<file path="config.mk">
export PLATFORM = asap7
export DESIGN_NAME = divres_reconstructor
export DESIGN_NICKNAME = d
export VERILOG_FILES = /design/src/rtl/divres_reconstructor.sv
export SDC_FILE = /design/constraint.sdc
export NUM_CORES = 1
export LEC_CHECK = 0
export ABC_AREA = 1
export BUFFER_PORTS_ARGS = -buffer_cell BUFx2_ASAP7_75t_R
export CORE_AREA = 1 1 6.4 10.5
export CORNER = TC
export CTS_CLUSTER_DIAMETER = 8
export DETAILED_ROUTE_END_ITERATION = 8
export DIE_AREA = 0 0 7.4 11.5
export PLACE_DENSITY_LB_ADDON = 0.1
export SLEW_MARGIN = 20
export SYNTH_ARGS = -nofsm -noshare
export SYNTH_HDL_FRONTEND = slang
export SYNTH_SLANG_ARGS = --single-unit
</file>
<file path="constraint.sdc">
# times in ps, capacitances in fF
create_clock -name clk -period 516 [get_ports clk]
set_clock_uncertainty 15 [all_clocks]
set_input_delay 103.2 -clock clk [delete_from_list [all_inputs] [get_ports clk]]
set_output_delay 103.2 -clock clk [all_outputs]
set_load 5 [all_outputs]
</file>
<file path="src/rtl/divres_reconstructor.sv">
// Rebuilds a divider dividend as R_0 = Q*D + R_n1 by shift-add, then one add.
// Ports: clk, rst_n, in_valid/in_ready + Q/D/R_n1 in, out_valid/out_ready + R_0/ovf/err out. Macro: DIVRES_RANGE_CHECK_EN.
module divres_reconstructor #(
  parameter int QW = 4,
  parameter int DW = 3,
  parameter int RW = 4,
  parameter int NW = 6
) (
  input  logic             clk,
  input  logic             rst_n,
  input  logic             in_valid,
  output logic             in_ready,
  input  logic [QW-1:0]    Q,
  input  logic [DW-1:0]    D,
  input  logic [RW-1:0]    R_n1,
  output logic             out_valid,
  input  logic             out_ready,
  output logic [QW+DW-1:0] R_0,
  output logic             ovf,
  output logic             err
);

  localparam int PW = QW + DW;
  localparam int SW = ((PW > NW) ? PW : NW) + 1;
  localparam int CW = $clog2(QW + 1);
  localparam logic [SW-1:0] LIM = SW'(1) << NW;
  localparam logic [CW-1:0] LAST = CW'(QW - 1);

  typedef enum logic [1:0] {
    IDLE,
    MUL,
    ADD,
    DONE
  } state_t;

  state_t        state;
  logic [QW-1:0] q_sh;
  logic [PW-1:0] d_sh;
  logic [PW-1:0] acc;
  logic [RW-1:0] r_hold;
  logic [CW-1:0] cnt;
  logic [SW-1:0] sum;

  // Extra headroom bit so ovf sees the untruncated sum.
  assign sum = SW'(acc) + SW'(r_hold);

  assign in_ready = (state == IDLE);

`ifdef DIVRES_RANGE_CHECK_EN
  logic [DW-1:0] d_hold;
  logic          range_err;

  assign range_err = (d_hold == '0) ||
                     (r_hold >= RW'(d_hold));

  always_ff @(posedge clk or negedge rst_n) begin
    if (!rst_n) begin
      d_hold <= '0;
      err    <= 1'b0;
    end else begin
      unique case (state)
        IDLE: begin
          if (in_valid) begin
            d_hold <= D;
            err    <= 1'b0;
          end
        end
        ADD:     err <= range_err;
        default: ;
      endcase
    end
  end
`else
  assign err = 1'b0;
`endif

  always_ff @(posedge clk or negedge rst_n) begin
    if (!rst_n) begin
      state     <= IDLE;
      q_sh      <= '0;
      d_sh      <= '0;
      acc       <= '0;
      r_hold    <= '0;
      cnt       <= '0;
      R_0       <= '0;
      ovf       <= 1'b0;
      out_valid <= 1'b0;
    end else begin
      unique case (state)
        IDLE: begin
          if (in_valid) begin
            q_sh   <= Q;
            d_sh   <= PW'(D);
            r_hold <= R_n1;
            acc    <= '0;
            cnt    <= '0;
            state  <= MUL;
          end
        end
        MUL: begin
          if (q_sh[0]) acc <= acc + d_sh;
          d_sh <= d_sh << 1;
          q_sh <= q_sh >> 1;
          cnt  <= cnt + 1'b1;
          // Fixed latency: always QW steps, no early exit.
          if (cnt == LAST) state <= ADD;
        end
        ADD: begin
          R_0       <= sum[PW-1:0];
          ovf       <= (sum >= LIM);
          out_valid <= 1'b1;
          state     <= DONE;
        end
        DONE: begin
          if (out_ready) begin
            out_valid <= 1'b0;
            state     <= IDLE;
          end
        end
        default: state <= IDLE;
      endcase
    end
  end

endmodule

</file>
# After elaboration in Yosys (flattened, before gate mapping)
# Index checks and enable logic that the tools add are counted.
dict set report totals {
  wordCells 44
  out_inout_bits 11
  in_bits 15
  register_bits 36
}
dict set report op_classes {
  mux 15
  reduce_logical 8
  n_eq_ne 8
  n_addsub 3
  magnitude_cmp 1
}
# operator count
set op_table {}
lappend op_table {{case mux 7 bit (2 select lines)} 2}
lappend op_table {{two-way mux 7 bit} 3}
lappend op_table {{adder 7 x 4 -> 8 bit} 1}
lappend op_table {{>= comparator 8 x 7 -> 1 bit (second input constant)} 1}
lappend op_table {{inequality test 2 bit (second input constant)} 4}
lappend op_table {{case mux 2 bit (4 select lines)} 1}
lappend op_table {{case mux 4 bit (2 select lines)} 1}
lappend op_table {{adder 7 bit} 1}
lappend op_table {{two-way mux 2 bit} 3}
lappend op_table {{case mux 3 bit (2 select lines)} 1}
lappend op_table {{AND reduction 2 bit} 3}
lappend op_table {{AND reduction 3 bit} 2}
lappend op_table {{equality test 2 bit (second input constant)} 2}
lappend op_table {{two-way mux 4 bit} 1}
lappend op_table {{nonzero test 2 bit} 2}
lappend op_table {{adder 3 x 1 -> 3 bit (second input constant)} 1}
lappend op_table {{equality test 3 x 2 -> 1 bit (second input constant)} 1}
lappend op_table {{two-way mux 3 bit} 1}
lappend op_table {{equality test 2 x 1 -> 1 bit (second input constant)} 1}
lappend op_table {{logical NOT 2 bit} 1}
lappend op_table {{case mux 1 bit (2 select lines)} 1}
lappend op_table {{two-way mux 1 bit} 1}

# Logic depth before layout (Yosys ltp)
# Gate-level depths: netlist of run 1.
dict set report logic_depth {
  ltp_word 3
  ltp_mapped 9
  ltp_nobuf 9
}

# Worst setup path after synthesis of run 1
# OpenSTA, ideal clock, no wires.
dict set report synth_timing {
  path_kind {register to register}
  from {reg acc[0]}
  to {reg R_0[5]}
  required_time_ps 476.2
  setup_slack_ps 226.5
  n_path_buf 0
  synth_period_minus_slack_ps 289.5
  t_arrival_ps 249.6
  stages_incl_launch_ff 10
  setup_time_ps 24.8
  path_cell_list {DFFASRHQNx1 INVx1 NAND2x1 INVx1 FAx1 AOI21x1 OAI21x1 NOR2x1 XOR2x2 AOI21x1}
}
dict set report synth_via {
  elab_chain_cells 1
}
# element line_no
set synth_rtl {}
lappend synth_rtl {{start: declaration} 39} ;# logic [PW-1:0] acc;
lappend synth_rtl {{start signal: assignment} 101} ;# if (q_sh[0]) acc <= acc + d_sh;
lappend synth_rtl {{adder 7 x 4 -> 8 bit} 45} ;# assign sum = SW'(acc) + SW'(r_hold);
lappend synth_rtl {{end signal: assignment} 109} ;# R_0 <= sum[PW-1:0];
lappend synth_rtl {{end: declaration} 18} ;# output logic [QW+DW-1:0] R_0,
# No other way between the ends.
# A chain may end at the register's enable or synchronous reset.

# Worst setup path after layout of run 1
dict set report layout_timing {
  from {reg state[0]}
  to {out in_ready}
}
dict set report layout_via {
  elab_chain_cells 1
}
# element line_no
set layout_rtl {}
lappend layout_rtl {{start: declaration} 36} ;# state_t state;
lappend layout_rtl {{start signal: assignment} 79} ;# state <= IDLE;
lappend layout_rtl {{start signal: assignment} 97} ;# state <= MUL;
lappend layout_rtl {{start signal: assignment} 106} ;# if (cnt == LAST) state <= ADD;
lappend layout_rtl {{logical NOT 2 bit} 47} ;# assign in_ready = (state == IDLE);
lappend layout_rtl {{end: declaration} 12} ;# output logic in_ready,
# No other way between the ends.

==> metrics.cfg, run 1 <==
[global_route]
grt_pass1_vias = 1975
grt.overflow.total = 0
grt_max_degree = 37
track_usage = 0.0801
grt_pass1_wl_um = 860

[detailed_routing]
vias_per_cell = 5.68
wl_um = 514
ant_nets = 0
dr_wl_m3_um = 305
drc = 0
route.m4.wl_um = 35
wl_m2_um = 152
drtIter0Drc = 25
vias = 1937
post_drt_wl_per_cell_um = 1.51
first_pass_iters = 2

[sta]
slew_viol_final = 0
setup_viol = 0
maxSlewHeadroom = 0.514
final.min_clock_period_ps = 335
holdWs_ps = 40.2
hold_violations = 0
rsz0062_at_grt = false
clock.fmax_mhz = 2980
setup_total_negative_slack_ps = 0
period_share = 0.650
tightest_slew_ps = 156

[job]
maxCapViolCount = 0

[die]
core_area_um2 = 49.1
initial_core_util = 0.619
io_pins = 26
die_w_um = 7.40
rows = 34
die_area_um2 = 85.1
die_h_um = 11.5

[hold_path]
hold_start = R_0[2]
hold_depth = 1
min_to = R_0[2]
hold_class = reg -> reg

[power]
combPwrFrac = 0.564
powerDensity_mw_per_mm2 = 13600
leakage_nw = 20.5
p_int_uw = 259
seqPwrFrac = 0.365
clockPowerShare = 0.071
p_sw_uw = 219
ir_drop_mv = 4.74
swShare = 0.458

[synth]
ys_seq_area_frac = 0.449
netlist_instances = 218
synth_cell_type_count = 31
ys.flop_type = DFFASRHQNx1
synth_top_cells_by_count = INVx1 (39), DFFASRHQNx1 (36), NAND2x1 (18), NOR2x1 (18), OAI21x1 (17)
synth_top_area_frac = 0.449
synth_seq_cells = 36
syn_area_per_cell_um2 = 0.139
synthArstFlopShare = 1.00
yosysMostFrequentCell = INVx1
yosysTopAreaCell = DFFASRHQNx1
syn_area_um2 = 30.4
yosysWarnings = 1
synthTopCellsByArea = DFFASRHQNx1 (45%), OAI21x1 (6.5%), INVx1 (5.6%)

[setup_path]
rr_endpoint = R_0[5]
reg2reg_slack_ps = 198
crit_arrival_ps = 217
critPathKind = reg -> out
worstPathRequired_ps = 398
rr_worst_depth = 9
worstSetupEndpointType = output pin
cp-start-kind = flop
critPathLaunch = state[0]
reg2reg_from = acc[0]
crit_path_max_fanout = 8

[clock_tree]
insertion_delay_ps = 51
clock_sinks = 36
clock_path_buffers = 2
path_clk_slew_ps = 29
cts_tree = built
htreeDepth = 2
cts_resized = 0
cts_setup_buffers = 0
clock-root-buffer = BUFx2
cts_made_buffers = 5
postCtsHoldBufs = 0

[place]
gp_congestion = 0.537
post-dp-hpwl_um = 413
placed_cells = 336
portBuffers = 24

[finish]
final_cells = 341
area_growth_pct = 15.6
fin_nets = 292
final_core_util = 0.716
drive_above_1_share = 0.223
diodes = 0

[run_status]
run_status = finished, final reports clean

[layout make-up]
cell class | count | area [um2]
well taps | 68 | 1.98
flip-flops and latches | 36 | 13.6
clock buffers | 5 | 0.365
multi-input cells | 129 | 13.8
tie cells | 37 | 1.62
repair buffers | 24 | 1.75
fillers | 300 | 13.9
inverters | 42 | 1.94
[kinds of logic after synthesis]
family,Yosys count,synth area share
AOI/OAI and AO/OA,61,0.221
and+or+nand+nor,57,0.175
buffers and inverters,51,0.0926
DFF,36,0.449
xor gates and xnor gates,8,0.0422
adders and majority gates,3,0.0178
other,2,0.00288
[worst max-delay path, stage by stage, from the launching register on]
cell,delay (ps)
DFFASRHQNx1,93
AND2x2,42
BUFx2,29
[cells in the final DEF (no fill, tap or decap), types with 4 or more instances in the layout]
cell,Yosys,routed
TIEHIx1,1,36
AND3x1,6,6
OA21x2,5,5
DFFASRHQNx1,36,36
NAND2x1,18,18
AOI21x1,7,7
OA211x2,5,5
AND2x2,4,4
INVx1,39,39
XNOR2x2,4,4
NOR2x1,18,18
AO32x1,6,6
OAI22x1,4,4
XOR2x2,4,4
AO21x1,16,16
OAI21x1,17,17
BUFx2,4,29
[power by group through the flow]
stage	sequential [mW]	combinational (mW)	clock, mW
after global routing	0.178	0.283	0.0359
after floorplan	0.161	0.257	0
after global placement	0.177	0.267	0
after detailed placement	0.178	0.270	0
final	0.175	0.269	0.0340
after CTS	0.175	0.271	0.0343
[registers in the layout (all words and copies together) (netlist names), 2 cells and up]
register,count
R_0,7
acc,7
q_sh,4
cnt,3
state,2
d_sh,7
r_hold,4
[routing by layer]
metal / part of all wire / track usage / up-vias
M5: 0.039 / 0.0297 / 0
M6: 0 / 0 / 0
M4: 0.068 / 0.0210 / 25
M3: 0.59 / 0.182 / 82
M1: - / - / 765
M7: 0 / 0 / -
M2: 0.30 / 0.153 / 1065
[how the worst max path moves through the flow]
stage / cells after the start / slack [ps] / end
2_1_floorplan: 9 / 227 / R_0[5]
3_3_place_gp: 6 / 180 / q_sh[1]
3_5_place_dp: 6 / 177 / q_sh[1]
4_1_cts: 2 / 181 / in_ready
5_1_grt: 2 / 173 / in_ready
6_report: 2 / 181 / in_ready
[per-stage QoR]
stage / area [um2] / power, mW / setup WS [ps]
6_report: 35.1 / 0.478 / 181
5_1_grt: 35.1 / 0.497 / 173
4_1_cts: 35.1 / 0.480 / 181
3_5_place_dp: 34.8 / 0.447 / 177
3_3_place_gp: 34.8 / 0.444 / 180
2_1_floorplan: 31.9 / 0.418 / 227
Power figures use the tool's default switching activity.
==> inputs of run 2 (changes only) <==
--- a/config.mk
+++ b/config.mk
@@ -7,11 +7,11 @@
 export LEC_CHECK = 0
 export ABC_AREA = 1
 export BUFFER_PORTS_ARGS = -buffer_cell BUFx2_ASAP7_75t_R
-export CORE_AREA = 1 1 6.4 10.5
+export CORE_AREA = 1 1 6.6 10.8
 export CORNER = TC
 export CTS_CLUSTER_DIAMETER = 8
 export DETAILED_ROUTE_END_ITERATION = 8
-export DIE_AREA = 0 0 7.4 11.5
+export DIE_AREA = 0 0 7.6 11.8
 export PLACE_DENSITY_LB_ADDON = 0.1
 export SLEW_MARGIN = 20
 export SYNTH_ARGS = -nofsm -noshare
==> constraint.sdc (replaced) <==
# times in ps, capacitances in fF
create_clock -name clk -period 350 [get_ports clk]
set_clock_uncertainty 15 [all_clocks]
set_input_delay 70 -clock clk [delete_from_list [all_inputs] [get_ports clk]]
set_output_delay 70 -clock clk [all_outputs]
set_load 5 [all_outputs]
==> run 2 against run 1 <==
Net effect:
- count of clock-buffer cells in the layout grew 3
- global-route usage shrank 0.31 points
- first-iteration DRC count grew 32%
- critical path depth grew 7
- clock power grew to 2.6 times the previous value
- final cell count grew 3.2%
- cell area grew 3.0%
- register-to-register slack lost 160 ps
- largest cell class unchanged
==> metrics.cfg, run 2 (synthesis results as in run 1) <==
[clock_tree]
insertion_delay_ps = 53  ; was 51 ps
clock_path_buffers = 2  ; unchanged
path_clk_slew_ps = 35  ; was 29 ps
clock-root-buffer = BUFx2  ; unchanged
cts_tree = built  ; unchanged
cts_resized = 0  ; unchanged
cts_made_buffers = 5  ; unchanged
clock_sinks = 36  ; unchanged
postCtsHoldBufs = 0  ; unchanged
htreeDepth = 2  ; unchanged
cts_setup_buffers = 0  ; unchanged

[power]
p_total_uw = 750  ; was 478 uW
leakage_nw = 22.0  ; was 20.5 nW
powerDensity_mw_per_mm2 = 20700  ; was 13,600 mW/mm2
ir_drop_mv = 9.37  ; was 4.74 mV

[detailed_routing]
wl_m2_um = 154  ; was 152 um
post_drt_wl_per_cell_um = 1.47  ; was 1.51 um
vias_per_cell = 5.55  ; was 5.68
dr_wl_m3_um = 307  ; was 305 um
route.m4.wl_um = 35  ; unchanged
first_pass_iters = 2  ; unchanged
wl_um = 519  ; was 514 um
ant_nets = 0  ; unchanged
drc = 0  ; unchanged
drtIter0Drc = 33  ; was 25
vias = 1954  ; was 1,937

[setup_path]
critPathKind = reg -> reg  ; was reg -> out
cpMaxStageDelayCell = DFFASRHQNx1  ; unchanged
cp-start-kind = flop  ; unchanged
crit_chain = INVx1, NAND2x1, INVx1, FAx1, AOI21x1, OAI21x1, NOR2x1, XOR2x2, AOI21x1  ; was AND2x2, BUFx2
crit_path_max_incr_delay_ps = 73  ; was 93 ps
worstPathRequired_ps = 370  ; was 398 ps
crit_path_max_fanout = 3  ; was 8
crit_arrival_ps = 329  ; was 217 ps
worstSetupEndpointType = flop  ; was output pin

[place]
gp_congestion = 0.554  ; was 0.537
placed_cells = 344  ; was 336
portBuffers = 24  ; unchanged
post-dp-hpwl_um = 410  ; was 413 um

[global_route]
track_usage = 0.0770  ; was 0.0801
grt_pass1_wl_um = 874  ; was 860 um
grt_pass1_vias = 1975  ; unchanged
grt_max_degree = 37  ; unchanged
grt.overflow.total = 0  ; unchanged

[finish]
layout_common_cells = INVx1 (39), DFFASRHQNx1 (36), TIEHIx1 (36)  ; unchanged
final_cells = 352  ; was 341
reg.largest.list = R_0 x7, acc x7, d_sh x7  ; unchanged
fin_nets = 296  ; was 292
diodes = 0  ; unchanged
drive_above_1_share = 0.243  ; was 0.223
area_growth_pct = 19.1  ; was 15.6%
mostFrequentLayoutCell = INVx1  ; unchanged

[sta]
tightest_slew_ps = 156  ; about the same
setup_total_negative_slack_ps = 0  ; unchanged
slew_viol_final = 0  ; unchanged
period_share = 0.882
hold_violations = 0  ; unchanged
setup_viol = 0  ; unchanged
maxSlewHeadroom = 0.513  ; was 0.514
clock.fmax_mhz = 3240
rsz0062_at_grt = false  ; unchanged
final.min_clock_period_ps = 309

[hold_path]
hold_class = in -> reg  ; was reg -> reg

[die]
die_h_um = 11.8  ; was 11.5 um
die_area_um2 = 89.7  ; was 85.1 um2
initial_core_util = 0.562  ; was 0.619
io_pins = 26  ; unchanged
rows = 36  ; was 34
die_w_um = 7.60  ; was 7.40 um
core_area_um2 = 54.1  ; was 49.1 um2

[run_status]
run_status = finished, final reports clean  ; unchanged

[job]
maxCapViolCount = 0  ; unchanged

[run 2: cell types whose count changed in the layout (fill, tap and decap cells not counted)]
| cell | change |
|---|---|
| BUFx10 | +2 |
| BUFx3 | +4 |
| BUFx8 | +1 |
[run 2: cell type report]
cell class,count,area [um2]
Clock buffer,8,0.948
Inverter,42,1.94
Multi-Input combinational cell,129,13.8
Tie cell,37,1.62
Timing Repair Buffer,28,2.10
Tap cell,72,2.10
Fill cell,302,17.9
Sequential cell,36,13.6
[run 2: metal layers]
metal,GRT usage,share of wire,vias up
M4,0.0215,0.067,23
M5,0.0295,0.040,0
M1,-,-,776
M2,0.135,0.30,1075
M3,0.185,0.59,80
M7,0,0,-
M6,0,0,0
[run 2: report_power, final]
group,total (mW),switching [mW],internal (mW)
sequential,0.253,0.0596,0.193
combinational,0.408,0.229,0.179
clock,0.0887,0.0408,0.0479
total,0.750,0.330,0.420
[run 2: path summary, 6_finish.rpt]
check	from	end	slack, ps	cells after the start
worst max-delay path	acc[0]	R_0[5]	41	9
worst min-delay path	R_n1[0]	r_hold[0]	17	2
worst max register to register	acc[0]	R_0[5]	41	9
worst min register to register	R_0[2]	R_0[2]	39	1
max in group asynchronous	rst_n	cnt[1]	261	1
min in group asynchronous	rst_n	R_0[6]	25	1
[run 2: stage by stage]
stage	hold slack [ps]	util	setup WS (ps)	cell area, um2
after floorplan	33.8	-	60.5	31.9
after global placement	41.5	0.652	46.9	35.2
after detailed placement	41.8	0.652	41.1	35.2
after CTS	15.8	0.669	37.2	36.2
after global routing	14.1	0.669	22.6	36.2
final	16.7	0.669	41.2	36.2
[run 2: critical path: cells and delay by family (launching register included)]
| family | cells | cell delay (ps) |
|---|---|---|
| and+or+nand+nor | 2 | 44 |
| AOI/OAI and AO/OA | 3 | 58 |
| buffers and inverters | 2 | 33 |
| DFF | 1 | 73 |
| xor gates and xnor gates | 1 | 35 |
| adders and majority gates | 1 | 32 |
==> inputs of run 3 (changes only) <==
--- a/config.mk
+++ b/config.mk
@@ -7,11 +7,11 @@
 export LEC_CHECK = 0
 export ABC_AREA = 1
 export BUFFER_PORTS_ARGS = -buffer_cell BUFx2_ASAP7_75t_R
-export CORE_AREA = 1 1 6.6 10.8
+export CORE_AREA = 1 1 6.4 10.5
 export CORNER = TC
 export CTS_CLUSTER_DIAMETER = 8
 export DETAILED_ROUTE_END_ITERATION = 8
-export DIE_AREA = 0 0 7.6 11.8
+export DIE_AREA = 0 0 7.4 11.5
 export PLACE_DENSITY_LB_ADDON = 0.1
 export SLEW_MARGIN = 20
 export SYNTH_ARGS = -nofsm -noshare
==> constraint.sdc (replaced) <==
# times in ps, capacitances in fF
create_clock -name clk -period 380 [get_ports clk]
set_clock_uncertainty 15 [all_clocks]
set_input_delay 76 -clock clk [delete_from_list [all_inputs] [get_ports clk]]
set_output_delay 76 -clock clk [all_outputs]
set_load 5 [all_outputs]
==> run 3 against run 2 <==
Net effect:
- sequential share of layout area rose by 0.56 points
- setup slack improved by 26 ps
- clock power shrank 25%
- final cell count shrank 2.0%
- core utilization is 5.7 points higher
- sequential cell count is the same
- critical path depth down 7
- combinational power down 9.8%
- die area decreased by 5.1%
- non-clock buffer count fell by 2
- global-route usage up 0.42 points
- count of clock-buffer cells in the layout down 1
==> metrics.cfg, run 3 (synthesis results as in run 1) <==
[run_status]
run_status = finished, final reports clean  ; unchanged

[power]
swShare = 0.447  ; was 0.440
p_int_uw = 371  ; was 420 uW
clockPowerShare = 0.099  ; was 0.118
seqPwrFrac = 0.352  ; was 0.337
p_sw_uw = 300  ; was 330 uW
leakage_nw = 21.3  ; was 22.0 nW
ir_drop_mv = 7.34  ; was 9.37 mV
powerDensity_mw_per_mm2 = 18800  ; was 20,700 mW/mm2
combPwrFrac = 0.548  ; was 0.545

[die]
core_area_um2 = 49.1  ; was 54.1 um2
die_w_um = 7.40  ; was 7.60 um
die_area_um2 = 85.1  ; was 89.7 um2
die_h_um = 11.5  ; was 11.8 um
io_pins = 26  ; unchanged
initial_core_util = 0.619  ; was 0.562
rows = 34  ; was 36

[detailed_routing]
drtIter0Drc = 57  ; was 33
ant_nets = 0  ; unchanged
wl_um = 518  ; was 519 um
post_drt_wl_per_cell_um = 1.50  ; was 1.47 um
first_pass_iters = 2  ; unchanged
vias = 2020  ; was 1,954
drc = 0  ; unchanged
vias_per_cell = 5.86  ; was 5.55

[finish]
fin_nets = 294  ; was 296
reg.largest.list = R_0 x7, acc x7, d_sh x7  ; unchanged
diodes = 0  ; unchanged
area_growth_pct = 17.4  ; was 19.1%
drive_above_1_share = 0.235  ; was 0.243
nFillCells = 287  ; was 302
layout_common_cells = INVx1 (39), DFFASRHQNx1 (36), TIEHIx1 (36)  ; unchanged
mostFrequentLayoutCell = INVx1  ; unchanged
final_cells = 345  ; was 352

[clock_tree]
clock_sinks = 36  ; unchanged
clock_path_buffers = 2  ; unchanged
path_clk_slew_ps = 32  ; was 35 ps
htreeDepth = 2  ; unchanged
cts_resized = 0  ; unchanged
clock-root-buffer = BUFx2  ; unchanged
cts_setup_buffers = 0  ; unchanged
postCtsHoldBufs = 0  ; unchanged
cts_tree = built  ; unchanged
insertion_delay_ps = 52  ; was 53 ps
cts_made_buffers = 5  ; unchanged

[setup_path]
crit_arrival_ps = 221  ; was 329 ps
critPathKind = reg -> out  ; was reg -> reg
cpMaxStageDelayCell = DFFASRHQNx1  ; unchanged
crit_path_max_fanout = 8  ; was 3
reg2reg_slack_ps = 73  ; was 41 ps
crit_buf_inv = 1  ; was 2
crit_chain = AND2x2, BUFx2  ; was INVx1, NAND2x1, INVx1, FAx1, AOI21x1, OAI21x1, NOR2x1, XOR2x2, AOI21x1
worstSetupEndpointType = output pin  ; was flop
crit_family = flip-flops  ; unchanged
worstPathRequired_ps = 289  ; was 370 ps
crit_path_max_incr_delay_ps = 95  ; was 73 ps
cp-start-kind = flop  ; unchanged

[job]
maxCapViolCount = 0  ; unchanged

[sta]
hold_violations = 0  ; unchanged
final.min_clock_period_ps = 312
maxSlewHeadroom = 0.493  ; was 0.513
setup_viol = 0  ; unchanged
fin_ws_ps = 67.6  ; was 41.2 ps
setup_total_negative_slack_ps = 0  ; unchanged
period_share = 0.822
holdWs_ps = 24.4  ; was 16.7 ps
rsz0062_at_grt = false  ; unchanged
slew_viol_final = 0  ; unchanged
tightest_slew_ps = 162  ; was 156 ps
clock.fmax_mhz = 3200

[hold_path]
hold_class = in -> reg  ; unchanged

[place]
gp_congestion = 0.551  ; was 0.554
placed_cells = 338  ; was 344
pre_cts_ws_ps = 71.5  ; was 41.1 ps
post-dp-hpwl_um = 412  ; was 410 um
portBuffers = 24  ; unchanged

[global_route]
grt_pass1_vias = 1956  ; was 1,975
grt.overflow.total = 0  ; unchanged
grt_use_m3 = 0.185  ; about the same
busiest_layer = M3  ; unchanged
gr-usage-m2 = 0.154  ; was 0.135
m4_usage = 0.0216  ; was 0.0215
track_usage = 0.0812  ; was 0.0770
grt_pass1_wl_um = 865  ; was 874 um
grt_max_degree = 37  ; unchanged

## run 3: cell count changes in the layout (fill, tap and decap cells not counted)
cell	change
BUFx8	+1
BUFx10	-2
BUFx3	-2
## run 3: power groups by stage
stage          Clock [mW]  Sequential, mW  Combinational [mW]
2_1_floorplan           0           0.219               0.349
3_3_place_gp            0           0.239               0.363
3_5_place_dp            0           0.240               0.367
4_1_cts            0.0667           0.237               0.369
5_1_grt            0.0698           0.241               0.386
6_report           0.0667           0.236               0.368
## run 3: layer usage
metal	share of wire	vias up	wire (um)
M4	0.066	21	34
M7	0	-	0
M3	0.60	97	309
M2	0.30	1130	153
M5	0.039	0	20
M1	-	772	-
M6	0	0	0
## run 3: worst paths after layout
kind | cells past startpoint | start | end
max | 2 | state[0] | in_ready
min | 2 | R_n1[2] | r_hold[2]
max reg2reg | 9 | acc[0] | R_0[5]
min reg2reg | 1 | R_0[2] | R_0[2]
max in group asynchronous | 1 | rst_n | d_sh[4]
min in group asynchronous | 1 | rst_n | cnt[1]
## run 3: area by class of cell
cell class,count,area (um2),area share
inverter,42,1.94,0.0544
clock buffer,7,0.714,0.0200
timing repair buffer,26,1.92,0.0540
multi-input combinational,129,13.8,0.388
tie,37,1.62,0.0454
tap,68,1.98,0.0556
sequential,36,13.6,0.383
## run 3: metrics by stage
stage / utilization / total power, mW / instance area (um2)
3_3_place_gp: 0.712 / 0.602 / 34.9
3_5_place_dp: 0.712 / 0.608 / 34.9
5_1_grt: 0.727 / 0.696 / 35.7
2_1_floorplan: - / 0.568 / 31.9
4_1_cts: 0.727 / 0.672 / 35.7
6_report: 0.727 / 0.671 / 35.7
